[config.mk]
export PLATFORM = asap7
export DESIGN_NAME = sseg_scan_driver_flat
export DESIGN_NICKNAME = d
export VERILOG_FILES = /design/src/rtl/sseg_scan_driver_if.sv /design/src/rtl/sseg_scan_driver.sv /design/src/flat_wrapper.sv
export SDC_FILE = /design/constraint.sdc
export NUM_CORES = 1
export LEC_CHECK = 0
export CORE_MARGIN = 1
export CORE_UTILIZATION = 40
export CORNER = BC
export DETAILED_ROUTE_END_ITERATION = 16
export DONT_BUFFER_PORTS = 1
export PLACE_DENSITY = 0.58
export SYNTH_ARGS = -nofsm -noshare
export SYNTH_HDL_FRONTEND = slang
export SYNTH_SLANG_ARGS = --single-unit
[constraint.sdc]
# times in ps, capacitances in fF
create_clock -name clk -period 370 [get_ports clk]
set_clock_uncertainty 5 [all_clocks]
set_input_delay 18.5 -clock clk [delete_from_list [all_inputs] [get_ports clk]]
set_output_delay 18.5 -clock clk [all_outputs]
set_load 0.5 [all_outputs]
[src/rtl/sseg_scan_driver_if.sv]
// Bundles the load/display signals of the 4-digit seven-segment scan driver.
// master drives the digit data and blink request; slave is the driver itself.
interface sseg_scan_driver_if;
    logic        load;
    logic [15:0] din;
    logic [3:0]  dp_in;
    logic [3:0]  blank_in;
    logic        blink;
    logic [3:0]  an;
    logic [7:0]  sseg;
    logic        frame_tick;

    modport master (
        output load, din, dp_in, blank_in, blink,
        input  an, sseg, frame_tick
    );

    modport slave (
        input  load, din, dp_in, blank_in, blink,
        output an, sseg, frame_tick
    );
endinterface

[src/rtl/sseg_scan_driver.sv]
// Purpose: time-multiplexed 4-digit hex seven-segment driver; optional blink via SSEG_BLINK_EN.
// Latency: a load shows on sseg the cycle after the capturing edge; all outputs decode registered state.
// Backpressure: none; load is accepted every cycle and the scan free-runs.
module sseg_scan_driver #(
    parameter int REFRESH_DVSR = 4,
    parameter int BLINK_FRAMES = 2
) (
    input logic              clk,
    input logic              reset,
    sseg_scan_driver_if.slave bus
);
    localparam int CW = $clog2(REFRESH_DVSR);
    localparam logic [CW-1:0] CNT_MAX = CW'(REFRESH_DVSR - 1);

    logic [CW-1:0] cnt;
    logic [1:0]    slot;
    logic [15:0]   dig_reg;
    logic [3:0]    dp_reg;
    logic [3:0]    blank_reg;
    logic          cnt_wrap;
    logic          dark;
    logic [3:0]    cur_dig;
    logic [6:0]    seg7;

    assign cnt_wrap = (cnt == CNT_MAX);

    always_ff @(posedge clk) begin
        if (reset) begin
            cnt       <= '0;
            slot      <= 2'd0;
            dig_reg   <= 16'h0000;
            dp_reg    <= 4'b0000;
            blank_reg <= 4'b0000;
        end else begin
            if (bus.load) begin
                dig_reg   <= bus.din;
                dp_reg    <= bus.dp_in;
                blank_reg <= bus.blank_in;
            end
            if (cnt_wrap) begin
                cnt  <= '0;
                slot <= slot + 2'd1;
            end else begin
                cnt  <= cnt + CW'(1);
            end
        end
    end

    assign bus.frame_tick = cnt_wrap && (slot == 2'd3);

`ifdef SSEG_BLINK_EN
    localparam int FW = $clog2(BLINK_FRAMES + 1);
    localparam logic [FW-1:0] FRAME_MAX = FW'(BLINK_FRAMES - 1);

    logic [FW-1:0] frame_cnt;
    logic          blink_phase;

    // Held at zero while blink is low so the display is visible as soon as blink rises.
    always_ff @(posedge clk) begin
        if (reset || !bus.blink) begin
            frame_cnt   <= '0;
            blink_phase <= 1'b0;
        end else if (bus.frame_tick) begin
            if (frame_cnt == FRAME_MAX) begin
                frame_cnt   <= '0;
                blink_phase <= ~blink_phase;
            end else begin
                frame_cnt   <= frame_cnt + FW'(1);
            end
        end
    end

    assign dark = blink_phase;
`else
    logic unused_blink;
    assign unused_blink = bus.blink;
    assign dark         = 1'b0;
`endif

    assign cur_dig = dig_reg[{slot, 2'b00} +: 4];

    always_comb begin
        seg7 = 7'b1111111;
        case (cur_dig)
            4'h0: seg7 = 7'b1000000;
            4'h1: seg7 = 7'b1111001;
            4'h2: seg7 = 7'b0100100;
            4'h3: seg7 = 7'b0110000;
            4'h4: seg7 = 7'b0011001;
            4'h5: seg7 = 7'b0010010;
            4'h6: seg7 = 7'b0000010;
            4'h7: seg7 = 7'b1111000;
            4'h8: seg7 = 7'b0000000;
            4'h9: seg7 = 7'b0010000;
            4'hA: seg7 = 7'b0001000;
            4'hB: seg7 = 7'b0000011;
            4'hC: seg7 = 7'b1000110;
            4'hD: seg7 = 7'b0100001;
            4'hE: seg7 = 7'b0000110;
            4'hF: seg7 = 7'b0001110;
            default: seg7 = 7'b1111111;
        endcase
    end

    always_comb begin
        bus.sseg = {~dp_reg[slot], seg7};
        if (blank_reg[slot] || dark) begin
            bus.sseg = 8'hFF;
        end
    end

    assign bus.an = ~(4'b0001 << slot);
endmodule
[src/flat_wrapper.sv]
// flat-port wrapper written by rule: the top's interface ports become plain ports
module sseg_scan_driver_flat 
#(
    parameter int REFRESH_DVSR = 4,
    parameter int BLINK_FRAMES = 2
)
  (clk, reset, bus_load, bus_din, bus_dp_in, bus_blank_in, bus_blink, bus_an, bus_sseg, bus_frame_tick);
  sseg_scan_driver_if bus_i ();
  input logic clk;
  input logic reset;
  input wire logic [$bits(bus_i.load)-1:0] bus_load;
  input wire logic [$bits(bus_i.din)-1:0] bus_din;
  input wire logic [$bits(bus_i.dp_in)-1:0] bus_dp_in;
  input wire logic [$bits(bus_i.blank_in)-1:0] bus_blank_in;
  input wire logic [$bits(bus_i.blink)-1:0] bus_blink;
  output wire logic [$bits(bus_i.an)-1:0] bus_an;
  output wire logic [$bits(bus_i.sseg)-1:0] bus_sseg;
  output wire logic [$bits(bus_i.frame_tick)-1:0] bus_frame_tick;
  assign bus_i.load = bus_load;
  assign bus_i.din = bus_din;
  assign bus_i.dp_in = bus_dp_in;
  assign bus_i.blank_in = bus_blank_in;
  assign bus_i.blink = bus_blink;
  assign bus_an = bus_i.an;
  assign bus_sseg = bus_i.sseg;
  assign bus_frame_tick = bus_i.frame_tick;
  sseg_scan_driver #(.REFRESH_DVSR(REFRESH_DVSR), .BLINK_FRAMES(BLINK_FRAMES)) u_core (.clk(clk), .reset(reset), .bus(bus_i));
endmodule
==> impl_metrics.tcl, run 1 <==
set metrics [dict create \
    crit_type "flip-flop to primary output" \
    peakVddDrop_v 0.00183 \
    grt_pass1_vias 1669 \
    hp-class "input port to flip-flop" \
    place_ws_ps 129 \
    num_vias 1719 \
    place_hpwl_um 314 \
    path_clk_slew_ps 35 \
    row_count 28 \
    min_period_ps 288 \
    cts_max_level 1 \
    slowest_delay_ps 78 \
    path_buf_inv 1 \
    seqCellArea_um2 8.16 \
    worstPathMaxFanout 14 \
    yosys.cell_types.count 28 \
    largest_reg_flops 16 \
    grt_max_degree 29 \
    nets 248 \
    syn_area_um2 23.8 \
    post_drt_wl_per_cell_um 1.51 \
    syn_to_final_growth_pct 19.7 \
    clock_sinks 28 \
    drc 0 \
    fmax_mhz 3480 \
    hold_viol 0 \
    routed_wl_um 414 \
    hold_depth 3 \
    die_height_um 9.71 \
    antenna_cells 0 \
    ys_warn_count 1 \
    setup_viol 0 \
    first_pass_iters 4 \
    worstMarginPinSlew_ps 163 \
    critPathRequiredTime_ps 347 \
    cts_tree "built" \
    drv_slew 0 \
    multi_input_area_um2 14.1 \
    status "finished, final reports clean" \
    crit_arrival_ps 264 \
    worst-path-stages 5 \
    cp_slowest_cell "DFFHQNx1" \
    postCtsSetupBuffers 0 \
    startpoint_type "flip-flop" \
    tns_ps 0 \
    initial_core_util_pct 41.0 \
    ys_ff_latch 28 \
    drt_iter0_drc 39 \
    cts_buffer_depth 2 \
    fillers 316 \
    syn-mean-instance-area_um2 0.135 \
    insertion_delay_ps 38 \
    core_um2 58.0 \
    finalCritPeriodShare_pct 77.7 \
    drv_cap 0 \
    rsz0062_at_grt "no" \
    globalRoute.totalOverflow 0 \
    ys_seq_area_share_pct 34.4 \
    layout_setup_ws_ps 82.4 \
    cp_cell_sequence "INVx2, OA211x2, OR2x6, AND4x1, OR5x1" \
    cts_buffers 3 \
    grt_pass1_wl_um 705 \
    track_usage_pct 5.38 \
    p_leak_nw 17.0 \
    io_buffers 0 \
    gp_congestion 0.525 \
    setup.worst_path.end_class "primary output" \
    power_density_nw_per_um2 9070 \
    r2r_cells 4 \
    postSynthCellCount 176 \
    pin_count 41 \
    dieArea_um2 94.2 \
    maxSlewHeadroom_pct 49.2 \
    drive_gt1_share_pct 51.6 \
    drt-vias-per-instance 6.25 \
    antenna_left 0 \
    syn_nets 204 \
    clockRootBuffer "BUFx2" \
    die_x_um 9.71 \
    crit_family "flip-flops" \
]
==> cell usage after synthesis <==
cell type | count | area, µm²
NAND2x1 | 35 | 3.06
OA211x2 | 30 | 3.50
DFFHQNx1 | 28 | 8.16
AND2x2 | 12 | 1.05
INVx1 | 9 | 0.394
BUFx2 | 8 | 0.583
AND4x1 | 6 | 0.612
AO211x2 | 6 | 1.40
AO21x1 | 6 | 0.525
AO221x1 | 5 | 0.729
AOI211x1 | 4 | 0.700
OR2x2 | 4 | 0.350
NOR2x1 | 3 | 0.262
AND3x1 | 2 | 0.175
BUFx6f | 2 | 0.292
INVx2 | 2 | 0.117
OAI21x1 | 2 | 0.233
OR4x1 | 2 | 0.204
AOI22x1 | 1 | 0.146
BUFx3 | 1 | 0.0875
MAJx2 | 1 | 0.131
OA222x2 | 1 | 0.175
OR2x6 | 1 | 0.175
OR3x1 | 1 | 0.0875
OR5x1 | 1 | 0.117
XNOR2x1 | 1 | 0.175
XNOR2x2 | 1 | 0.160
XOR2x2 | 1 | 0.160
==> logic make-up after synthesis <==
| logic type | synth area share (%) |
|---|---|
| buffers and inverters | 6.20 |
| XOR/XNOR | 2.09 |
| adder cells (fa/ha/maj) | 0.552 |
| AND/OR/NAND/NOR | 25.6 |
| flip-flops | 34.4 |
| AO/OA/AOI/OAI | 31.2 |
==> report_power, final <==
part | internal [mW] | switching [mW]
Combinational | 0.0441 | 0.0326
Sequential | 0.122 | 0.00783
Clock | 0.0177 | 0.0341
==> worst min-delay path: stages <==
cell     delay [ps]
BUFx2            10
OA211x2          20
BUFx2            13
==> path summary, 6_finish.rpt <==
check | startpoint | to | slack, ps
setup / recovery | u_core.slot[1]$_SDFFE_PP0P_ | bus_sseg[3] | 82
hold / removal | bus_din[11] | u_core.dig_reg[11]$_SDFFE_PP0P_ | 4
setup reg to reg | u_core.slot[0]$_SDFFE_PP0P_ | u_core.slot[1]$_SDFFE_PP0P_ | 183
hold reg to reg | u_core.cnt[1]$_SDFF_PP0_ | u_core.slot[0]$_SDFFE_PP0P_ | 47
==> stage by stage <==
step / total power [mW] / cell area, µm² / std cells / hold WS (ps) / utilization (%)
5_1_grt: 0.266 / 28.4 / 275 / 2.59 / 49.1
2_1_floorplan: 0.194 / 23.8 / 176 / 24.2 / -
4_1_cts: 0.259 / 28.4 / 275 / 4.27 / 49.1
6_report: 0.258 / 28.4 / 275 / 3.90 / 49.1
3_3_place_gp: 0.197 / 24.6 / 223 / 24.3 / 42.5
3_5_place_dp: 0.198 / 24.6 / 223 / 24.4 / 42.5
==> timing repair <==
item,4_1_cts,5_1_grt
hold buffers,48,0
endpoints found under the setup margin,0,0
gates resized for setup,0,0
endpoints found under the hold margin,24,0
==> cell type report <==
class / instances / share of cell area, %
Timing Repair Buffer: 50 / 12.9
Tap cell: 56 / 5.74
Multi-Input combinational cell: 126 / 49.7
Clock buffer: 4 / 1.18
Sequential cell: 28 / 28.7
Inverter: 11 / 1.79
==> placed cells by master, fill, tap and decap left out, types with 2 or more instances in the layout <==
cell | synthesis | layout
AND2x2 | 12 | 12
AND3x1 | 2 | 2
AND4x1 | 6 | 6
AO211x2 | 6 | 6
AO21x1 | 6 | 6
AO221x1 | 5 | 5
AOI211x1 | 4 | 4
BUFx2 | 8 | 51
BUFx3 | 1 | 2
DFFHQNx1 | 28 | 28
INVx1 | 9 | 9
INVx2 | 2 | 2
NAND2x1 | 35 | 35
NOR2x1 | 3 | 3
OA211x2 | 30 | 30
OAI21x1 | 2 | 2
OR2x2 | 4 | 4
OR4x1 | 2 | 2
==> per-layer routing <==
layer / wire [µm] / part of all wire, % / up-vias / global-route usage [%]
M1: - / - / 722 / -
M2: 172 / 42 / 905 / 11.8
M3: 195 / 47 / 70 / 10.6
M4: 24 / 5.8 / 22 / 1.48
M5: 22 / 5.3 / 0 / 2.15
M6: 0 / 0 / 0 / 0
M7: 0 / 0 / - / 0
Note: power is estimated with default switching activity, not from simulation.
==> run 2: changes to the inputs <==
==> constraint.sdc (replaced) <==
# times in ps, capacitances in fF
create_clock -name clk -period 280 [get_ports clk]
set_clock_uncertainty 5 [all_clocks]
set_input_delay 14 -clock clk [delete_from_list [all_inputs] [get_ports clk]]
set_output_delay 14 -clock clk [all_outputs]
set_load 0.5 [all_outputs]
==> impl_metrics.tcl, run 2 (synthesis results as in run 1) <==
set metrics [dict create \
    drt-vias-per-instance 6.20 \
    setup_viol 0 \
    initial_core_util_pct 41.0 \
    final_cell_mix "BUFx2 (75), NAND2x1 (35), OA211x2 (30), DFFHQNx1 (27), AND2x2 (12)" \
    maxSlewHeadroom_pct 65.5 \
    startpoint_type "flip-flop" \
    gp_congestion 0.514 \
    crit_arrival_ps 245 \
    row_count 28 \
    hold_viol 0 \
    min_period_ps 264 \
    cp_slowest_cell "DFFHQNx2" \
    power_density_nw_per_um2 11400 \
    min_from "bus_blank_in[3]" \
    post_drt_wl_per_cell_um 1.51 \
    path_clk_slew_ps 37 \
    io_buffers 0 \
    postCtsSetupBuffers 0 \
    drive_gt1_share_pct 57.0 \
    tns_ps 0 \
    drv_cap 0 \
    crit_type "flip-flop to primary output" \
    drv_slew 0 \
    layout_commonest_cell "BUFx2" \
    worstPathMaxFanout 13 \
    cts_buffer_depth 2 \
    drt_iter0_drc 51 \
    peakVddDrop_v 0.00268 \
    first_pass_iters 3 \
    ff2ff_setup_slack_ps 105 \
    grt_pass1_vias 1745 \
    hp-class "input port to flip-flop" \
    p_leak_nw 18.2 \
    fmax_mhz 3790 \
    clockRootBuffer "BUFx2" \
    dp_cells 224 \
    rsz0062_at_grt "no" \
    setup.worst_path.end_class "primary output" \
    routed_wl_um 454 \
    globalRoute.totalOverflow 0 \
    routed.top_layer "M5" \
    antenna_cells 0 \
    grt_pass1_wl_um 749 \
    pin_count 41 \
    finalCritPeriodShare_pct 94.3 \
    hold_depth 4 \
    track_usage_pct 5.89 \
    core_um2 58.0 \
    die_height_um 9.71 \
    critPathRequiredTime_ps 261 \
    dieArea_um2 94.2 \
    reg2reg_to "u_core.slot[1]$_SDFFE_PP0P_" \
    grt_max_degree 35 \
    m4_length_um 29 \
    min_delay_worst_endpoint "u_core.blank_reg[3]$_SDFFE_PP0P_" \
    cts_buffers 3 \
    r2r_cells 4 \
    insertion_delay_ps 38 \
    clock_sinks 28 \
    nets 273 \
    syn_to_final_growth_pct 27.3 \
    drc 0 \
    final_cell_count_no_fill 300 \
    timing.rr.start "u_core.slot[0]$_SDFFE_PP0P_" \
    slowest_delay_ps 65 \
    cp_cell_sequence "BUFx3, NAND2x1, OA211x2, NOR2x1, AND4x1, OR5x1" \
    die_x_um 9.71 \
    num_vias 1859 \
    wl_m2_um 182 \
    wl_m3_um 220 \
    largest_reg_flops 16 \
    worstMarginPinSlew_ps 110 \
    cts_max_level 1 \
    status "finished, final reports clean" \
    place_hpwl_um 322 \
    antenna_left 0 \
    cts_tree "built" \
]
-- run 2: cell count changes in the layout (fill, tap and decap cells not counted) --
| cell | delta |
|---|---|
| BUFx2 | +24 |
| BUFx3 | +1 |
| BUFx4f | -1 |
| DFFHQNx1 | -1 |
| DFFHQNx2 | +1 |
| INVx3 | +1 |
-- run 2: timing repair --
action,4_1_cts,5_1_grt
setup endpoints to repair,0,1
hold buffers,72,0
hold endpoints to repair,24,0
gates resized for setup,0,1
-- run 2: how the worst max path moves through the flow --
stage | startpoint | end | slack, ps | cells past startpoint
after global routing | u_core.slot[0]$_SDFFE_PP0P_ | bus_sseg[3] | 6 | 6
after CTS | u_core.slot[0]$_SDFFE_PP0P_ | bus_sseg[3] | 6 | 6
after global placement | u_core.slot[0]$_SDFFE_PP0P_ | bus_sseg[3] | 57 | 6
final | u_core.slot[0]$_SDFFE_PP0P_ | bus_sseg[3] | 16 | 6
after detailed placement | u_core.slot[0]$_SDFFE_PP0P_ | bus_sseg[3] | 55 | 6
after floorplan | u_core.slot[0]$_SDFFE_PP0P_ | bus_sseg[3] | 91 | 6
-- run 2: where the power goes --
part	leakage, nW	internal (mW)	switching [mW]
Sequential	4.53	0.161	0.0100
Clock	0.179	0.0170	0.0481
Combinational	13.5	0.0634	0.0455
-- run 2: final cells by class --
cell class,instances,area (µm²)
fillers,293,27.7
multi-input cells,126,14.1
flip-flops and latches,28,8.18
repair buffers,75,5.51
well taps,56,1.63
inverters,11,0.510
clock buffers,3,0.219
clock inverters,1,0.0729
-- run 2: layer usage --
| metal | track usage, % | vias up |
|---|---|---|
| M6 | 0 | 0 |
| M7 | 0 | - |
| M1 | - | 772 |
| M4 | 1.86 | 25 |
| M3 | 11.8 | 100 |
| M2 | 12.7 | 962 |
| M5 | 2.24 | 0 |
-- run 2: through the flow --
stage               util [%]  total power, mW  area (µm²)  hold slack, ps  setup slack, ps
global placement        42.6            0.260        24.7            19.8             57.0
floorplan                  -            0.256        23.8            19.7             90.6
CTS                     52.2            0.345        30.2            9.85             6.09
global route            52.2            0.356        30.3            6.87             6.05
finish                  52.2            0.345        30.3            9.61             15.8
detailed placement      42.6            0.261        24.7            19.9             54.6
-- run 2: worst max-delay path, delay by kind of cell (launching register included) --
family	cells	cell delay [ps]
buffers and inverters	1	31
AOI/OAI and AO/OA	1	25
and+or+nand+nor	4	84
DFF	1	65
==> run 3: changes to the inputs <==
--- a/config.mk
+++ b/config.mk
@@ -11,6 +11,7 @@
 export DETAILED_ROUTE_END_ITERATION = 16
 export DONT_BUFFER_PORTS = 1
 export PLACE_DENSITY = 0.58
+export SETUP_SLACK_MARGIN = 30.0
 export SYNTH_ARGS = -nofsm -noshare
 export SYNTH_HDL_FRONTEND = slang
 export SYNTH_SLANG_ARGS = --single-unit
==> impl_metrics.tcl, run 3 (synthesis results as in run 1) <==
set metrics [dict create \
    finalPower_uw 349 \
    clockRootBuffer "BUFx2" \
    finalCritPeriodShare_pct 86.6 \
    insertion_delay_ps 38 \
    fmax_mhz 4120 \
    drc 0 \
    min_delay_worst_endpoint "u_core.blank_reg[3]$_SDFFE_PP0P_" \
    cts_max_level 1 \
    timing.rr.start "u_core.slot[0]$_SDFFE_PP0P_" \
    syn_to_final_growth_pct 30.4 \
    die_x_um 9.71 \
    path_clk_slew_ps 37 \
    gp_congestion 0.514 \
    power_density_nw_per_um2 11300 \
    cts_buffer_depth 2 \
    rsz0062_at_grt "no" \
    largest_reg_flops 16 \
    pwr-share-clk_pct 18.5 \
    pwr-share-seq_pct 48.7 \
    cts_buffers 3 \
    combPwrFrac_pct 32.7 \
    r2r_cells 4 \
    min_from "bus_blank_in[3]" \
    worstPathMaxFanout 8 \
    grt_pass1_wl_um 752 \
    routed_wl_um 458 \
    pin_count 41 \
    initial_core_util_pct 41.0 \
    p_leak_nw 19.5 \
    tns_ps 0 \
    antenna_cells 0 \
    place_hpwl_um 322 \
    worstMarginPinSlew_ps 110 \
    hold_slack_ps 10.1 \
    fillers 290 \
    wl_m2_um 180 \
    cts_tree "built" \
    layout_commonest_cell "BUFx2" \
    hp-class "input port to flip-flop" \
    final_cell_mix "BUFx2 (75), NAND2x1 (35), OA211x2 (30), DFFHQNx1 (27), AND2x2 (10)" \
    clock_sinks 28 \
    drt-vias-per-instance 6.12 \
    peakVddDrop_v 0.00269 \
    drv_slew 0 \
    num_vias 1868 \
    startpoint_type "flip-flop" \
    drv_cap 0 \
    dieArea_um2 94.2 \
    min_period_ps 242 \
    antenna_left 0 \
    m4_length_um 28 \
    row_count 28 \
    grt_pass1_vias 1758 \
    post_drt_wl_per_cell_um 1.50 \
    die_height_um 9.71 \
    p_sw_share_pct 29.9 \
    setup.worst_path.end_class "primary output" \
    globalRoute.totalOverflow 0 \
    io_buffers 0 \
    power_switching_uw 104 \
    setup_viol 0 \
    critPathRequiredTime_ps 261 \
    crit_arrival_ps 223 \
    wl_m3_um 227 \
    hold_depth 4 \
    drive_gt1_share_pct 58.2 \
    track_usage_pct 5.93 \
    ff2ff_setup_slack_ps 127 \
    maxSlewHeadroom_pct 65.7 \
    core_um2 58.0 \
    crit_type "flip-flop to primary output" \
    nets 278 \
    first_pass_iters 3 \
    hold_viol 0 \
    reg2reg_to "u_core.slot[1]$_SDFFE_PP0P_" \
    p_int_uw 245 \
    status "finished, final reports clean" \
    grt_max_degree 35 \
    drt_iter0_drc 54 \
]
run 3: changes by cell type in the layout (fill, tap and decap cells not counted):
| cell | delta |
|---|---|
| BUFx3 | +3 |
| AND2x4 | +2 |
| NOR2x1 | -1 |
| BUFx6f | +2 |
| NOR2x2 | +1 |
| AND2x2 | -2 |
run 3: worst max-delay path, stage by stage (launching register included):
cell	delay [ps]
DFFHQNx2	56
BUFx6f	20
AND2x2	17
AO211x2	24
AND2x4	20
AND4x1	15
OR5x1	31
run 3: metal layers:
| metal | GRT usage [%] | share of wire, % | up-vias |
|---|---|---|---|
| M7 | 0 | 0 | - |
| M4 | 1.86 | 6.1 | 26 |
| M1 | - | - | 782 |
| M6 | 0 | 0 | 0 |
| M5 | 2.24 | 4.6 | 0 |
| M3 | 12.1 | 50 | 92 |
| M2 | 12.5 | 39 | 968 |
run 3: how the worst max path moves through the flow:
stage               slack (ps)  cells past startpoint                         from          end
CTS                         32                      6  u_core.slot[0]$_SDFFE_PP0P_  bus_sseg[3]
detailed placement          55                      6  u_core.slot[0]$_SDFFE_PP0P_  bus_sseg[3]
global placement            57                      6  u_core.slot[0]$_SDFFE_PP0P_  bus_sseg[3]
global route                30                      6  u_core.slot[0]$_SDFFE_PP0P_  bus_sseg[3]
finish                      38                      6  u_core.slot[0]$_SDFFE_PP0P_  bus_sseg[3]
floorplan                   91                      6  u_core.slot[0]$_SDFFE_PP0P_  bus_sseg[3]
run 3: what timing repair did:
item / in CTS / in global routing
pin swaps: 0 / 1
setup endpoints to repair: 7 / 3
endpoints found under the hold margin: 24 / 0
setup buffers: 2 / 3
gates resized for setup: 1 / 7
hold buffers: 72 / 0
run 3: area by class of cell:
| class | count | area [µm²] | area share [%] |
|---|---|---|---|
| inverter | 11 | 0.510 | 1.65 |
| clock inverter | 1 | 0.0729 | 0.235 |
| clock buffer | 3 | 0.219 | 0.706 |
| tap | 56 | 1.63 | 5.27 |
| sequential | 28 | 8.18 | 26.4 |
| timing repair buffer | 80 | 6.07 | 19.6 |
| multi-input combinational | 126 | 14.3 | 46.2 |
run 3: metrics by stage:
| stage | util [%] | instance area [µm²] | worst slack (ps) | cells |
|---|---|---|---|---|
| finish | 53.4 | 31.0 | 37.5 | 305 |
| global route | 53.4 | 31.0 | 30.2 | 305 |
| CTS | 52.5 | 30.4 | 31.6 | 302 |
| detailed placement | 42.6 | 24.7 | 54.6 | 224 |
| global placement | 42.6 | 24.7 | 57.0 | 224 |
| floorplan | - | 23.8 | 90.6 | 176 |
run 3: power by group through the flow:
stage | Clock [mW] | Sequential, mW | Combinational [mW]
6_report | 0.0647 | 0.170 | 0.114
3_5_place_dp | 0 | 0.176 | 0.0851
4_1_cts | 0.0648 | 0.170 | 0.111
2_1_floorplan | 0 | 0.175 | 0.0813
3_3_place_gp | 0 | 0.176 | 0.0836
5_1_grt | 0.0694 | 0.171 | 0.120
